`src/rtl/sigmoid_share_arb.sv`:
```
`default_nettype none
// ============================================================================
// Module      : sigmoid_share_arb
// Description : Round-robin shared 2-stage piecewise-linear sigmoid (Q4.16).
// Revision    : 1.0
// ============================================================================
module sigmoid_share_arb #(
    parameter int NREQ = 4,
    parameter int IDW  = 2
) (
    input  logic              clk,
    input  logic              rst,
    input  logic [NREQ-1:0]   req_valid,
    input  logic [20*NREQ-1:0] req_data,
    output logic [NREQ-1:0]   req_ready,
    output logic              res_valid,
    input  logic              res_ready,
    output logic [19:0]       res_data,
    output logic [IDW-1:0]    res_id
);

    localparam logic [19:0] c_one    = 20'd65536;
    localparam logic [19:0] c_sat    = 20'd327680;
    localparam logic [19:0] c_knee2  = 20'd155648;
    localparam logic [19:0] c_knee1  = 20'd65536;

    logic            r_s1_valid;
    logic [19:0]     r_s1_x;
    logic [IDW-1:0]  r_s1_id;
    logic            r_s2_valid;
    logic [19:0]     r_res_data;
    logic [IDW-1:0]  r_res_id;
    logic [IDW-1:0]  r_ptr;

    logic            w_adv;
    logic            w_can_load;
    logic            w_found;
    logic [IDW-1:0]  w_win;
    logic [IDW:0]    w_sum;
    logic            w_fire;
    logic [19:0]     w_sel_data;
    logic [19:0]     w_m;
    logic [19:0]     w_f;
    logic [19:0]     w_res;

    assign w_adv      = !r_s2_valid || res_ready;
    assign w_can_load = !r_s1_valid || w_adv;

    // First valid requester at or after the pointer, wrapping modulo NREQ.
    always_comb begin
        w_found = 1'b0;
        w_win   = '0;
        w_sum   = '0;
        for (int k = 0; k < NREQ; k++) begin
            w_sum = {1'b0, r_ptr} + (IDW+1)'(k);
            if (w_sum >= (IDW+1)'(NREQ)) begin
                w_sum = w_sum - (IDW+1)'(NREQ);
            end
            if (!w_found && req_valid[w_sum[IDW-1:0]]) begin
                w_found = 1'b1;
                w_win   = w_sum[IDW-1:0];
            end
        end
    end

    assign w_fire     = w_found && w_can_load && !rst;
    assign req_ready  = w_fire ? (NREQ'(1) << w_win) : '0;
    assign w_sel_data = req_data[int'(w_win)*20 +: 20];

    assign w_m = r_s1_x[19] ? (~r_s1_x + 20'd1) : r_s1_x;

    always_comb begin
        w_f = c_one;
        if (w_m >= c_sat) begin
            w_f = c_one;
        end else if (w_m >= c_knee2) begin
            w_f = (w_m >> 5) + 20'd55296;
        end else if (w_m >= c_knee1) begin
            w_f = (w_m >> 3) + 20'd40960;
        end else begin
            w_f = (w_m >> 2) + 20'd32768;
        end
    end

    // Odd symmetry: sigmoid(-x) = 1 - sigmoid(x).
    assign w_res = r_s1_x[19] ? (c_one - w_f) : w_f;

    always_ff @(posedge clk) begin
        if (rst) begin
            r_s1_valid <= 1'b0;
            r_s1_x     <= '0;
            r_s1_id    <= '0;
            r_s2_valid <= 1'b0;
            r_res_data <= '0;
            r_res_id   <= '0;
            r_ptr      <= '0;
        end else begin
            if (w_adv) begin
                r_s2_valid <= r_s1_valid;
                if (r_s1_valid) begin
                    r_res_data <= w_res;
                    r_res_id   <= r_s1_id;
                end
            end
            if (w_can_load) begin
                r_s1_valid <= w_fire;
                if (w_fire) begin
                    r_s1_x  <= w_sel_data;
                    r_s1_id <= w_win;
                end
            end
            if (w_fire) begin
                r_ptr <= (w_win == IDW'(NREQ - 1)) ? '0 : w_win + IDW'(1);
            end
        end
    end

    assign res_valid = r_s2_valid;
    assign res_data  = r_res_data;
    assign res_id    = r_res_id;

endmodule
`default_nettype wire
```
`config.mk`:
```
export PLATFORM = ihp-sg13g2
export DESIGN_NAME = sigmoid_share_arb
export DESIGN_NICKNAME = d
export VERILOG_FILES = /design/src/rtl/sigmoid_share_arb.sv
export SDC_FILE = /design/constraint.sdc
export NUM_CORES = 1
export LEC_CHECK = 0
export BUFFER_PORTS_ARGS = -buffer_cell sg13g2_buf_2
export CAP_MARGIN = 20
export CORE_MARGIN = 20
export CORE_UTILIZATION = 39
export CTS_BUF_LIST = sg13g2_buf_2
export CTS_CLUSTER_SIZE = 6
export DETAILED_ROUTE_END_ITERATION = 8
export SYNTH_ARGS = -nofsm -noshare
export SYNTH_HDL_FRONTEND = slang
export SYNTH_SLANG_ARGS = --single-unit
```
`constraint.sdc`:
```
create_clock -name clk -period 2.9 [get_ports clk]
set_input_delay 0.145 -clock clk [delete_from_list [all_inputs] [get_ports clk]]
set_output_delay 0.145 -clock clk [all_outputs]
set_load 0.03 [all_outputs]
```
## Word level (Yosys, flattened, before mapping)

Index checks and enable logic that the tools add are counted.

- Add/sub/neg operators: 13
- Shift-type cells: 2
- Equality and inequality tests: 1
- Order comparisons: 11
- Multiply operators: 1
- Reductions and logical operators: 15
- Bitwise gates (word level): 1
- Muxes and demuxes: 27

Operators by type and width:

| operator | number |
|---|---|
| indexed part select 80 x 8 -> 20 bit | 1 |
| 2-to-1 mux 19 bit | 3 |
| 2-to-1 mux 20 bit | 2 |
| adder 20 x 1 -> 20 bit (second input constant) | 1 |
| >= comparator 20 x 17 -> 1 bit (second input constant) | 1 |
| >= comparator 20 x 18 -> 1 bit (second input constant) | 1 |
| >= comparator 20 x 19 -> 1 bit (second input constant) | 1 |
| inverter 20 bit | 1 |
| subtractor 17 x 20 -> 20 bit (first input constant) | 1 |
| adder 18 x 16 -> 19 bit (second input constant) | 1 |
| adder 17 x 16 -> 18 bit (second input constant) | 1 |
| 2-to-1 mux 2 bit | 9 |
| adder 15 x 16 -> 17 bit (second input constant) | 1 |
| < comparator 2 x 3 -> 1 bit (second input constant) | 4 |
| >= comparator 3 bit (second input constant) | 3 |
| binary-select mux 1 bit (select 2 bit) | 4 |
| 2-to-1 mux 1 bit | 8 |
| subtractor 2 x 1 -> 2 bit (second input constant) | 4 |
| adder 2 x 2 -> 3 bit (second input constant) | 2 |
| logical NOT 1 bit | 6 |
| logical AND 1 bit | 5 |
| multiplier 2 x 3 -> 5 bit (second input constant) | 1 |
| 2-to-1 mux 4 bit | 1 |
| AND reduction 2 bit | 2 |
| other kinds (6) | 7 |

- Output and inout bits: 27
- Register bits: 48
- Word-level logic and storage cells: 78

## Logic depth before layout (Yosys ltp)

Gate-level depths: netlist of the first run.

- Depth after elaboration: 17
- Depth in mapped cells: 15
- Depth with buffers taken out: 10

## Worst setup path before layout of the first run

No wires, ideal clock.

- Kind: register -> register
- From: register r_s1_x[0]
- To: register r_res_data[12], in the netlist res_data[12]
- Slack: 0.888 ns
- Data required time: 2.771 ns
- Data arrival time: 1.884 ns
- Cell stages (with the launch flop): 15
- Library setup time: 0.129 ns
- Cell sequence: dfrbpq_1 buf_8 or4_1 buf_4 nor3_2 a21o_1 buf_4 mux2_1 nand3_1 a221oi_1 buf_2 nand4_1 o21ai_1 xor2_1 a21oi_1

- Word-level cells in the longest chain between the ends: 9
- Elaborated cells between the ends (all ways): 14
- Those cells by class: add/sub: 5; order compare: 3; mux: 5; bitwise: 1

RTL lines:

| what | line | RTL |
|---|---|---|
| from (decl) | 28 | `logic [19:0] r_s1_x;` |
| from (signal assigned) | 108 | `r_s1_x <= w_sel_data;` |
| inverter 20 bit | 70 | `assign w_m = r_s1_x[19] ? (~r_s1_x + 20'd1) : r_s1_x;` |
| adder 20 x 1 -> 20 bit | 70 |  |
| 2-to-1 mux 20 bit * | 70 |  |
| adder 18 x 16 -> 19 bit, or another cell as far along | 81 | `w_f = (w_m >> 2) + 20'd32768;` |
| 2-to-1 mux 19 bit | 78 | `end else if (w_m >= c_knee1) begin` |
| 2-to-1 mux 19 bit | 76 | `end else if (w_m >= c_knee2) begin` |
| 2-to-1 mux 19 bit * | 74 | `if (w_m >= c_sat) begin` |
| subtractor 17 x 20 -> 20 bit | 86 | `assign w_res = r_s1_x[19] ? (c_one - w_f) : w_f;` |
| 2-to-1 mux 20 bit * | 86 |  |
| to (signal assigned) | 101 | `r_res_data <= w_res;` |
| to (decl) | 31 | `logic [19:0] r_res_data;` |

Mark *: on every way between the ends. The rest lies on a longest branch, timed or not.
A chain may end at the register's enable or synchronous reset.

## Final worst setup path of the first run

- From: register r_s1_x[13]
- To: register r_res_data[12], in the netlist res_data[12]

Same word-level chain as after synthesis.

==> run summary, run 1 <==
Cells and area
* flip-flop and latch area: 2200 sq um
* fillers: 1200
* final net count: 826
* area of all placed cells without fillers: 9190 sq um
* number of antenna repair diodes: 0
* Area Overhead vs Synth: 16.3%
* area of combinational cells with multiple inputs: 5000 sq um
* fraction of final layout cells sized beyond drive strength 1: 0.174

Floorplanning
* Core Box Area: 19300 sq um
* Die Area: 33200 sq um
* width of the chip: 182 um
* die outline height: 182 um
* number of ports placed on the die boundary: 114
* number of tap cells inserted: 0
* starting density of the core: 0.409
* num rows: 36

Synth
* top cells by count, synth: 72 x sg13g2_nand2_1, 55 x sg13g2_o21ai_1, 51 x sg13g2_nor2_1
* yosys synthesis warning count: 1
* cell area after synthesis: 7900 sq um
* Mapped Avg Cell Area: 13.7 sq um
* #FFs+latches synth: 45
* Unique masters post-synth: 38
* instance count of the mapped netlist: 575
* sequential fraction of the synthesis area: 0.279
* top-count cell post-synth: sg13g2_nand2_1
* top post-synthesis cells by area: sg13g2_dfrbpq_1 28%, sg13g2_mux4_1 9.6%, sg13g2_nand2_1 6.6%
* post-synth top area cell: sg13g2_dfrbpq_1
* most instantiated flip-flop cell in the synthesis netlist: sg13g2_dfrbpq_1
* area share of the largest cell type after synthesis: 0.279

STA
* Final Cycle Share: 0.857
* Rel. slew slack: 0.809
* max-slew violations: 0
* number of endpoints with negative hold slack in the final report: 0
* RSZ-0062 raised after global routing: no
* setup violators final: 0
* clock period minus final worst setup slack: 2.49 ns
* final total negative setup slack: 0 ns
* transition time of the tightest slew-check pin: 0.478 ns
* maximum clock frequency: 0.402 GHz
* hold slack final: 0.121 ns
* Final Skew: 0.00994 ns
* pins over their fanout limit: 0

Place
* routability-driven placement congestion ratio: 0.610
* half-perimeter wire length after detailed placement: 16500 um
* area of placed instances: 9090 sq um
* PortBufs: 110

Drt
* Metal3 Routed Length: 9440 um
* mean routed wirelength per cell: 26.4 um
* number of iterations in the first detailed-routing pass: 5
* Routed Antenna Nets: 0
* routed wire length: 19500 um
* DRC violation count after routing: 0
* total via count after detailed routing: 4742
* number of DRC violations after detailed-routing iteration 0: 282
* routed via count divided by cell count: 6.41
* Metal2 WL: 9000 um
* Metal4 Wirelength: 1050 um

Min path
* Hold/Removal Path Class: input port to register

Clocking
* hold buffer count at CTS: 0
* clk sink count: 45
* htree depth: 3
* CTS max path bufs: 2
* CTS tree: done
* clk slew on worst S/H paths: 0.07 ns
* post-cts sizing count: 0
* number of buffers created by CTS: 9
* # Post-CTS Setup Buffers: 0
* clock latency reported for the late side of the worst-skew pair: 0.26 ns
* clock tree root buffer cell: sg13g2_buf_2

GRT
* number of global-route vias before repair: 4870
* largest net degree at the start of global routing: 9
* antenna violations before repair: 0
* Total GRT Usage: 0.0798
* gr ovfl total: 0
* wire length of the first global-routing pass: 31200 um

Worst setup path
* largest fanout on the critical path: 8
* Crit path required time: 3.04 ns
* critical path endpoint category: register
* worst setup path category: register to register
* register-to-register setup slack: 0.41 ns
* critical path startpoint category: register
* data arrival at the endpoint of the critical path: 2.63 ns

Power
* Final Power: 2.28 mW
* power density of the placed cells: 248 nW/um^2
* Static Leak: 670 nW
* Max rail drop VDD: 2.18 mV

Status
* result of the run: complete, no violations

Run
* max-capacitance violation count: 0

-- through the flow --
step | setup WS, ns | utilization | std cells
2_1_floorplan | 0.888 | - | 621
3_3_place_gp | 0.546 | 0.470 | 728
3_5_place_dp | 0.505 | 0.470 | 728
4_1_cts | 0.477 | 0.475 | 740
5_1_grt | 0.195 | 0.475 | 740
6_report | 0.414 | 0.475 | 740
-- registers in the layout, indices dropped and copies added (netlist names) --
register,cells
r_ptr,2
r_s1_id,2
r_s1_valid,1
r_s1_x,20
res_data,17
res_id,2
res_valid,1
-- final timing paths --
path         startpoint      endpoint  depth (start not counted)
max reg2reg  r_s1_x[13]  res_data[12]                         12
max          r_s1_x[13]  res_data[12]                         12
min           res_ready     res_valid                          3
min reg2reg  r_s1_x[13]    r_s1_x[13]                          2
-- cells in the final DEF, fill, tap and decap left out, types with 3 or more instances in the layout --
cell type / n
sg13g2_a221oi_1: 16
sg13g2_nor3_1: 23
sg13g2_o21ai_1: 55
sg13g2_dfrbpq_1: 45
sg13g2_inv_1: 20
sg13g2_xnor2_1: 11
sg13g2_tielo: 3
sg13g2_nor2_1: 51
sg13g2_nand2b_1: 10
sg13g2_and2_1: 6
sg13g2_tiehi: 45
sg13g2_a21oi_1: 48
sg13g2_mux4_1: 20
sg13g2_buf_2: 119
sg13g2_and3_1: 7
sg13g2_or2_1: 5
sg13g2_buf_1: 61
sg13g2_nor2b_1: 6
sg13g2_nand3b_1: 6
sg13g2_and4_1: 3
sg13g2_or4_1: 5
sg13g2_xor2_1: 6
sg13g2_mux2_1: 11
sg13g2_nand3_1: 17
sg13g2_a22oi_1: 18
sg13g2_nand4_1: 11
sg13g2_nand2_1: 72
sg13g2_nor4_1: 9
sg13g2_nor4_2: 4
sg13g2_a21o_1: 15
sg13g2_or3_1: 6
-- where the power goes --
group | total [mW] | internal, mW | switching, mW
Sequential | 1.01 | 0.952 | 0.0547
Combinational | 1.07 | 0.440 | 0.632
Clock | 0.201 | 0.0647 | 0.136
-- cell type report --
type                    count  share of cell area
clock buffers               9             0.00889
multi-input cells         447               0.545
tie cells                  48              0.0379
repair buffers            171               0.157
inverters                  17              0.0101
flip-flops and latches     45               0.240
clock inverters             3             0.00178
-- logic make-up (layout without fill, tap and decap cells) --
group / after synthesis / after routing / share of synthesized area
flip-flops: 45 / 45 / 0.279
buffers and inverters: 81 / 200 / 0.0859
XOR/XNOR: 17 / 17 / 0.0312
AO/OA/AOI/OAI: 154 / 154 / 0.200
other: 2 / 48 / 0.00184
AND/OR/NAND/NOR: 245 / 245 / 0.280
multiplexers: 31 / 31 / 0.122
-- critical path: stages (launching register included) --
cell	delay (ns)
sg13g2_dfrbpq_1	0.20
sg13g2_buf_1	0.17
sg13g2_xor2_1	0.15
sg13g2_a221oi_1	0.09
sg13g2_a221oi_1	0.44
sg13g2_a21o_1	0.28
sg13g2_buf_1	0.18
sg13g2_nor3_1	0.08
sg13g2_nor4_2	0.19
sg13g2_nand4_1	0.23
sg13g2_o21ai_1	0.17
sg13g2_xor2_1	0.14
sg13g2_a21oi_1	0.07
-- layer usage --
metal / global-route usage / part of all wire / up-vias
Metal1: - / - / 2400
Metal2: 0.186 / 0.46 / 2146
Metal3: 0.137 / 0.48 / 192
Metal4: 0.00135 / 0.054 / 4
Metal5: 0 / 0.0011 / -
No activity file was read; power rests on OpenSTA's default activity.
==> inputs of run 2 (changes only) <==
CTS_CLUSTER_DIAMETER = 60   (was default)
GPL_TIMING_DRIVEN = 0   (was default)
PLACE_DENSITY = 0.69   (was default)
==> run 2 against run 1 <==
  * Total power increased by 4.4%
  * Die area unchanged
  * Core utilization increased by 2.5 points
  * Combinational power increased by 11%
  * Clock power increased by 2%
  * Critical endpoint unchanged
==> run summary, run 2 (synthesized netlist as in run 1, its figures left out) <==
Power
* Static Leak: 645 nW, -3.8%
* Max rail drop VDD: 3.17 mV, +45%
* power density of the placed cells: 246 nW/um^2, -0.75%

STA
* RSZ-0062 raised after global routing: no
* number of endpoints with negative hold slack in the final report: 0, unchanged
* Final Skew: 0.00610 ns, -0.00384 ns
* setup violators final: 0, unchanged
* pins over their fanout limit: 0, unchanged
* clock period minus final worst setup slack: 2.72 ns, +0.234 ns
* max-slew violations: 0, unchanged
* final total negative setup slack: 0 ns, unchanged
* transition time of the tightest slew-check pin: 0.360 ns, -0.118 ns
* setup slack after layout: 0.180 ns, -0.234 ns
* maximum clock frequency: 0.368 GHz, -8.6%
* Rel. slew slack: 0.856, +0.0470
* Final Cycle Share: 0.938, +0.0808

Clocking
* CTS max path bufs: 2, unchanged
* clock tree root buffer cell: sg13g2_buf_2
* htree depth: 3, unchanged
* clock latency reported for the late side of the worst-skew pair: 0.26 ns, about the same
* CTS tree: done
* clk slew on worst S/H paths: 0.07 ns, about the same
* clk sink count: 45, unchanged
* number of buffers created by CTS: 9, unchanged
* # Post-CTS Setup Buffers: 0, unchanged
* hold buffer count at CTS: 0, unchanged
* post-cts sizing count: 0, unchanged

Drt
* Routed Antenna Nets: 0, unchanged
* number of iterations in the first detailed-routing pass: 4, -1
* DRC violation count after routing: 0, unchanged
* number of DRC violations after detailed-routing iteration 0: 336, +19%
* mean routed wirelength per cell: 27.5 um, +4.2%
* routed wire length: 21700 um, +11%
* routed via count divided by cell count: 6.41, about the same
* total via count after detailed routing: 5058, +6.7%

GRT
* wire length of the first global-routing pass: 33300 um, +6.8%
* gr ovfl total: 0, unchanged
* Total GRT Usage: 0.0865, +0.00671
* antenna violations before repair: 0, unchanged
* number of global-route vias before repair: 5089, +4.5%
* largest net degree at the start of global routing: 9, unchanged

Worst setup path
* critical path's largest stage delay: 0.25 ns, -0.19 ns
* data arrival at the endpoint of the critical path: 2.86 ns, +0.23 ns
* critical path endpoint category: register
* critical path startpoint category: register
* Crit path required time: 3.04 ns, about the same
* critical path cell sequence: buf_8 -> buf_1 -> or4_1 -> buf_4 -> nor3_2 -> a21oi_1 -> a221oi_1 -> buf_2 -> buf_1 -> o21ai_1 -> a221oi_1 -> buf_2 -> nand4_1 -> o21ai_1 -> xor2_1 -> a21oi_1
* worst setup path category: register to register
* buffers plus inverters on the worst setup path: 6, +4
* dominant delay contributor by cell family on the critical path: compound AO/OA/AOI/OAI gates
* largest fanout on the critical path: 8, unchanged
* cell type of the slowest stage on the worst timing path: sg13g2_nor3_2

Place
* routability-driven placement congestion ratio: 0.615, +0.89%
* half-perimeter wire length after detailed placement: 18300 um, +11%
* worst setup slack before clock tree synthesis: 0.257 ns, -0.248 ns
* PortBufs: 109, -0.91%

Cells and area
* number of antenna repair diodes: 0, unchanged
* max FFs per register: 20, unchanged
* final net count: 875, +5.9%
* register containing the most flip-flops in the final layout: r_s1_x
* most common cell after layout, fill and taps aside: sg13g2_buf_2
* fraction of final layout cells sized beyond drive strength 1: 0.188, +0.0133
* commonest non-fill, non-tap cells in the layout: 129 x sg13g2_buf_2, 91 x sg13g2_buf_1, 72 x sg13g2_nand2_1
* Area Overhead vs Synth: 22.3%

Floorplanning
* starting density of the core: 0.409, unchanged
* die outline height: 182 um, unchanged
* Die Area: 33200 sq um, unchanged
* width of the chip: 182 um, unchanged
* num rows: 36, unchanged
* number of tap cells inserted: 0, unchanged
* Core Box Area: 19300 sq um, unchanged
* number of ports placed on the die boundary: 114, unchanged

Run
* max-capacitance violation count: 0, unchanged

Min path
* Hold/Removal Path Class: input port to register

Status
* result of the run: complete, no violations

[run 2: cell types whose count changed in the layout (fill, tap and decap cells not counted), sizes merged]
cell | previous run | this run
buf | 180 | 229
[run 2: power by group]
| part | total (mW) | switching (mW) | internal (mW) |
|---|---|---|---|
| Sequential | 0.983 | 0.0320 | 0.951 |
| Combinational | 1.19 | 0.694 | 0.497 |
| Clock | 0.205 | 0.140 | 0.0648 |
| Total | 2.38 | 0.866 | 1.51 |
[run 2: worst register-to-register path, stage by stage (launching register included)]
cell and delay (ns):
sg13g2_dfrbpq_1 0.20, sg13g2_buf_8 0.08, sg13g2_buf_1 0.14, sg13g2_or4_1 0.23
sg13g2_buf_4 0.10, sg13g2_nor3_2 0.25, sg13g2_a21oi_1 0.13, sg13g2_a221oi_1 0.18
sg13g2_buf_2 0.13, sg13g2_buf_1 0.16, sg13g2_o21ai_1 0.12, sg13g2_a221oi_1 0.17
sg13g2_buf_2 0.15, sg13g2_nand4_1 0.16, sg13g2_o21ai_1 0.18, sg13g2_xor2_1 0.14
sg13g2_a21oi_1 0.08
[run 2: final cells by class]
cell class	count	area, sq um
tie cells	48	348
inverters	17	92.5
fillers	1185	9670
clock buffers	9	81.6
flip-flops and latches	45	2200
multi-input cells	447	5000
clock inverters	3	16.3
repair buffers	156	1330
plain buffers	64	586
[run 2: per-stage QoR]
stage / std cells / utilization / instance area, sq um / hold slack (ns) / power (mW)
final: 789 / 0.500 / 9660 / 0.101 / 2.38
after global routing: 789 / 0.500 / 9660 / 0.0838 / 2.52
after CTS: 788 / 0.499 / 9660 / 0.0962 / 2.37
after detailed placement: 776 / 0.494 / 9560 / 0.287 / 2.17
after global placement: 730 / 0.477 / 9220 / 0.283 / 2.10
after floorplan: 621 / - / 8240 / 0.272 / 1.83
[run 2: worst paths after layout]
kind,startpoint,to,slack (ns),depth (start not counted)
setup / recovery,r_s1_x[1],res_data[12],0.18,16
hold / removal,rst,r_s1_x[19],0.10,3
setup reg to reg,r_s1_x[1],res_data[12],0.18,16
hold reg to reg,res_data[6],res_data[6],0.30,2
[run 2: layer usage]
metal,GRT usage,up-vias,wire [um],share of wire
Metal4,0.00350,6,1310,0.060
Metal3,0.149,240,10600,0.49
Metal1,-,2511,-,-
Metal5,0,-,60,0.0028
Metal2,0.199,2301,9760,0.45
==> inputs of run 3 (changes only) <==
GPL_TIMING_DRIVEN = 1   (was 0)
==> run 3 against run 2 <==
  * Wire length is 11% lower
  * Clock skew grew 0.00059 ns
  * Combinational power down 11%
  * Count of clock-buffer cells in the layout did not move
  * Worst setup slack improved by 0.15 ns
  * Fmax grew 6.0%
  * Non-clock buffer count down 54
  * Register-to-register slack better by 0.15 ns
  * Critical path type unchanged
  * Largest power group unchanged
==> run summary, run 3 (synthesized netlist as in run 1, its figures left out) <==
Cells and area
* most common cell after layout, fill and taps aside: sg13g2_buf_2
* number of antenna repair diodes: 0, unchanged
* max FFs per register: 20, unchanged
* Area Overhead vs Synth: 15.9%
* fraction of final layout cells sized beyond drive strength 1: 0.178, -0.00935
* register containing the most flip-flops in the final layout: r_s1_x
* share of the core filled with cells: 0.474, -0.0263
* commonest non-fill, non-tap cells in the layout: 121 x sg13g2_buf_2, 72 x sg13g2_nand2_1, 55 x sg13g2_o21ai_1
* final net count: 821, -6.2%

STA
* hold slack final: 0.0554 ns, -0.0453 ns
* pins over their fanout limit: 0, unchanged
* max-slew violations: 0, unchanged
* Rel. slew slack: 0.815, -0.0418
* number of endpoints with negative hold slack in the final report: 0, unchanged
* RSZ-0062 raised after global routing: no
* clock period minus final worst setup slack: 2.57 ns, -0.154 ns
* Final Cycle Share: 0.885, -0.0531
* setup violators final: 0, unchanged
* Final Skew: 0.00668 ns, +0.000588 ns
* maximum clock frequency: 0.390 GHz, +6.0%
* final total negative setup slack: 0 ns, unchanged
* transition time of the tightest slew-check pin: 0.465 ns, +0.105 ns

Clocking
* CTS max path bufs: 2, unchanged
* number of buffers created by CTS: 9, unchanged
* htree depth: 3, unchanged
* hold buffer count at CTS: 0, unchanged
* clock tree root buffer cell: sg13g2_buf_2
* clock latency reported for the late side of the worst-skew pair: 0.26 ns, about the same
* # Post-CTS Setup Buffers: 0, unchanged
* post-cts sizing count: 0, unchanged
* clk sink count: 45, unchanged
* clk slew on worst S/H paths: 0.07 ns, about the same
* CTS tree: done

GRT
* largest net degree at the start of global routing: 9, unchanged
* antenna violations before repair: 0, unchanged
* wire length of the first global-routing pass: 30300 um, -9.3%
* gr ovfl total: 0, unchanged
* number of global-route vias before repair: 4717, -7.3%
* Total GRT Usage: 0.0773, -0.00918

Floorplanning
* starting density of the core: 0.409, unchanged
* Die Area: 33200 sq um, unchanged
* num rows: 36, unchanged
* number of tap cells inserted: 0, unchanged
* Core Box Area: 19300 sq um, unchanged
* number of ports placed on the die boundary: 114, unchanged
* width of the chip: 182 um, unchanged
* die outline height: 182 um, unchanged

Drt
* Metal4 Wirelength: 987 um, -24%
* total via count after detailed routing: 4694, -7.2%
* Metal2 WL: 8960 um, -8.2%
* routed wire length: 19300 um, -11%
* number of DRC violations after detailed-routing iteration 0: 304, -9.5%
* Metal3 Routed Length: 9310 um, -12%
* routed via count divided by cell count: 6.39, -0.38%
* number of iterations in the first detailed-routing pass: 4, unchanged
* DRC violation count after routing: 0, unchanged
* mean routed wirelength per cell: 26.2 um, -4.6%
* Routed Antenna Nets: 0, unchanged

Power
* sequential power share: 0.443, +0.030
* Max rail drop VDD: 4.08 mV, +29%
* power density of the placed cells: 249 nW/um^2, +0.96%
* NetSw: 823 uW, -5.0%
* combinational fraction of design power: 0.468, -0.033
* Int Pwr: 1.45 mW, -4.0%
* Final Power: 2.28 mW, -4.3%
* Static Leak: 678 nW, +5.0%
* fraction of power spent switching nets: 0.361, -0.00250
* fraction of power consumed by the clock network: 0.089, +0.003

Worst setup path
* largest fanout on the critical path: 8, unchanged
* data arrival at the endpoint of the critical path: 2.71 ns, -0.15 ns
* worst setup path category: register to register
* critical path's largest stage delay: 0.38 ns, +0.13 ns
* cell type of the slowest stage on the worst timing path: sg13g2_a221oi_1
* critical path endpoint category: register
* Crit path required time: 3.04 ns, about the same
* critical path startpoint category: register
* critical path cell sequence: buf_1 -> or4_1 -> nor3_2 -> a21o_1 -> mux2_1 -> nand3_1 -> a221oi_1 -> nand4_1 -> o21ai_1 -> xor2_1 -> a21oi_1

Run
* max-capacitance violation count: 0, unchanged

Status
* result of the run: complete, no violations

Place
* PortBufs: 110, +0.92%
* routability-driven placement congestion ratio: 0.611, -0.67%
* half-perimeter wire length after detailed placement: 16200 um, -11%

Min path
* Hold/Removal Path Class: input port to register

-- run 3: critical path: cells and delay by family (launching register included) --
family	cells	cell delay, ns
AO/OA/AOI/OAI	4	0.90
multiplexers	1	0.15
XOR/XNOR	1	0.14
flip-flops	1	0.22
buffers and inverters	1	0.12
AND/OR/NAND/NOR	4	0.92
-- run 3: final timing paths --
| kind | from | to | slack (ns) | cells past startpoint |
|---|---|---|---|---|
| setup / recovery | r_s1_x[1] | res_data[12] | 0.33 | 11 |
| hold / removal | rst | r_s1_valid | 0.06 | 2 |
| setup reg to reg | r_s1_x[1] | res_data[12] | 0.33 | 11 |
| hold reg to reg | res_data[6] | res_data[6] | 0.30 | 2 |
-- run 3: power groups by stage --
stage	clock network, mW	logic, mW	registers (mW)
after global routing	0.239	1.17	1.02
after global placement	0	1.04	1.02
after CTS	0.219	1.06	1.01
after detailed placement	0	1.05	1.03
after floorplan	0	0.800	1.03
final	0.203	1.06	1.01
-- run 3: layout make-up --
cell class                      count  area (sq um)
Clock buffer                        9          81.6
Clock inverter                      3          16.3
Fill cell                        1161         10200
Inverter                           17          92.5
Multi-Input combinational cell    447          5000
Sequential cell                    45          2200
Tie cell                           48           348
Timing Repair Buffer              166          1410
-- run 3: metrics by stage --
step | setup slack, ns | instance area, sq um | cells
5_1_grt | 0.0812 | 9160 | 735
3_3_place_gp | 0.516 | 9060 | 723
4_1_cts | 0.385 | 9160 | 735
6_report | 0.334 | 9160 | 735
2_1_floorplan | 0.888 | 8240 | 621
3_5_place_dp | 0.418 | 9060 | 723
-- run 3: metal layers --
layer,global-route usage,vias up,part of all wire
Metal1,-,2382,-
Metal2,0.180,2110,0.46
Metal3,0.133,198,0.48
Metal4,0.00121,4,0.051
Metal5,0,-,0.0011
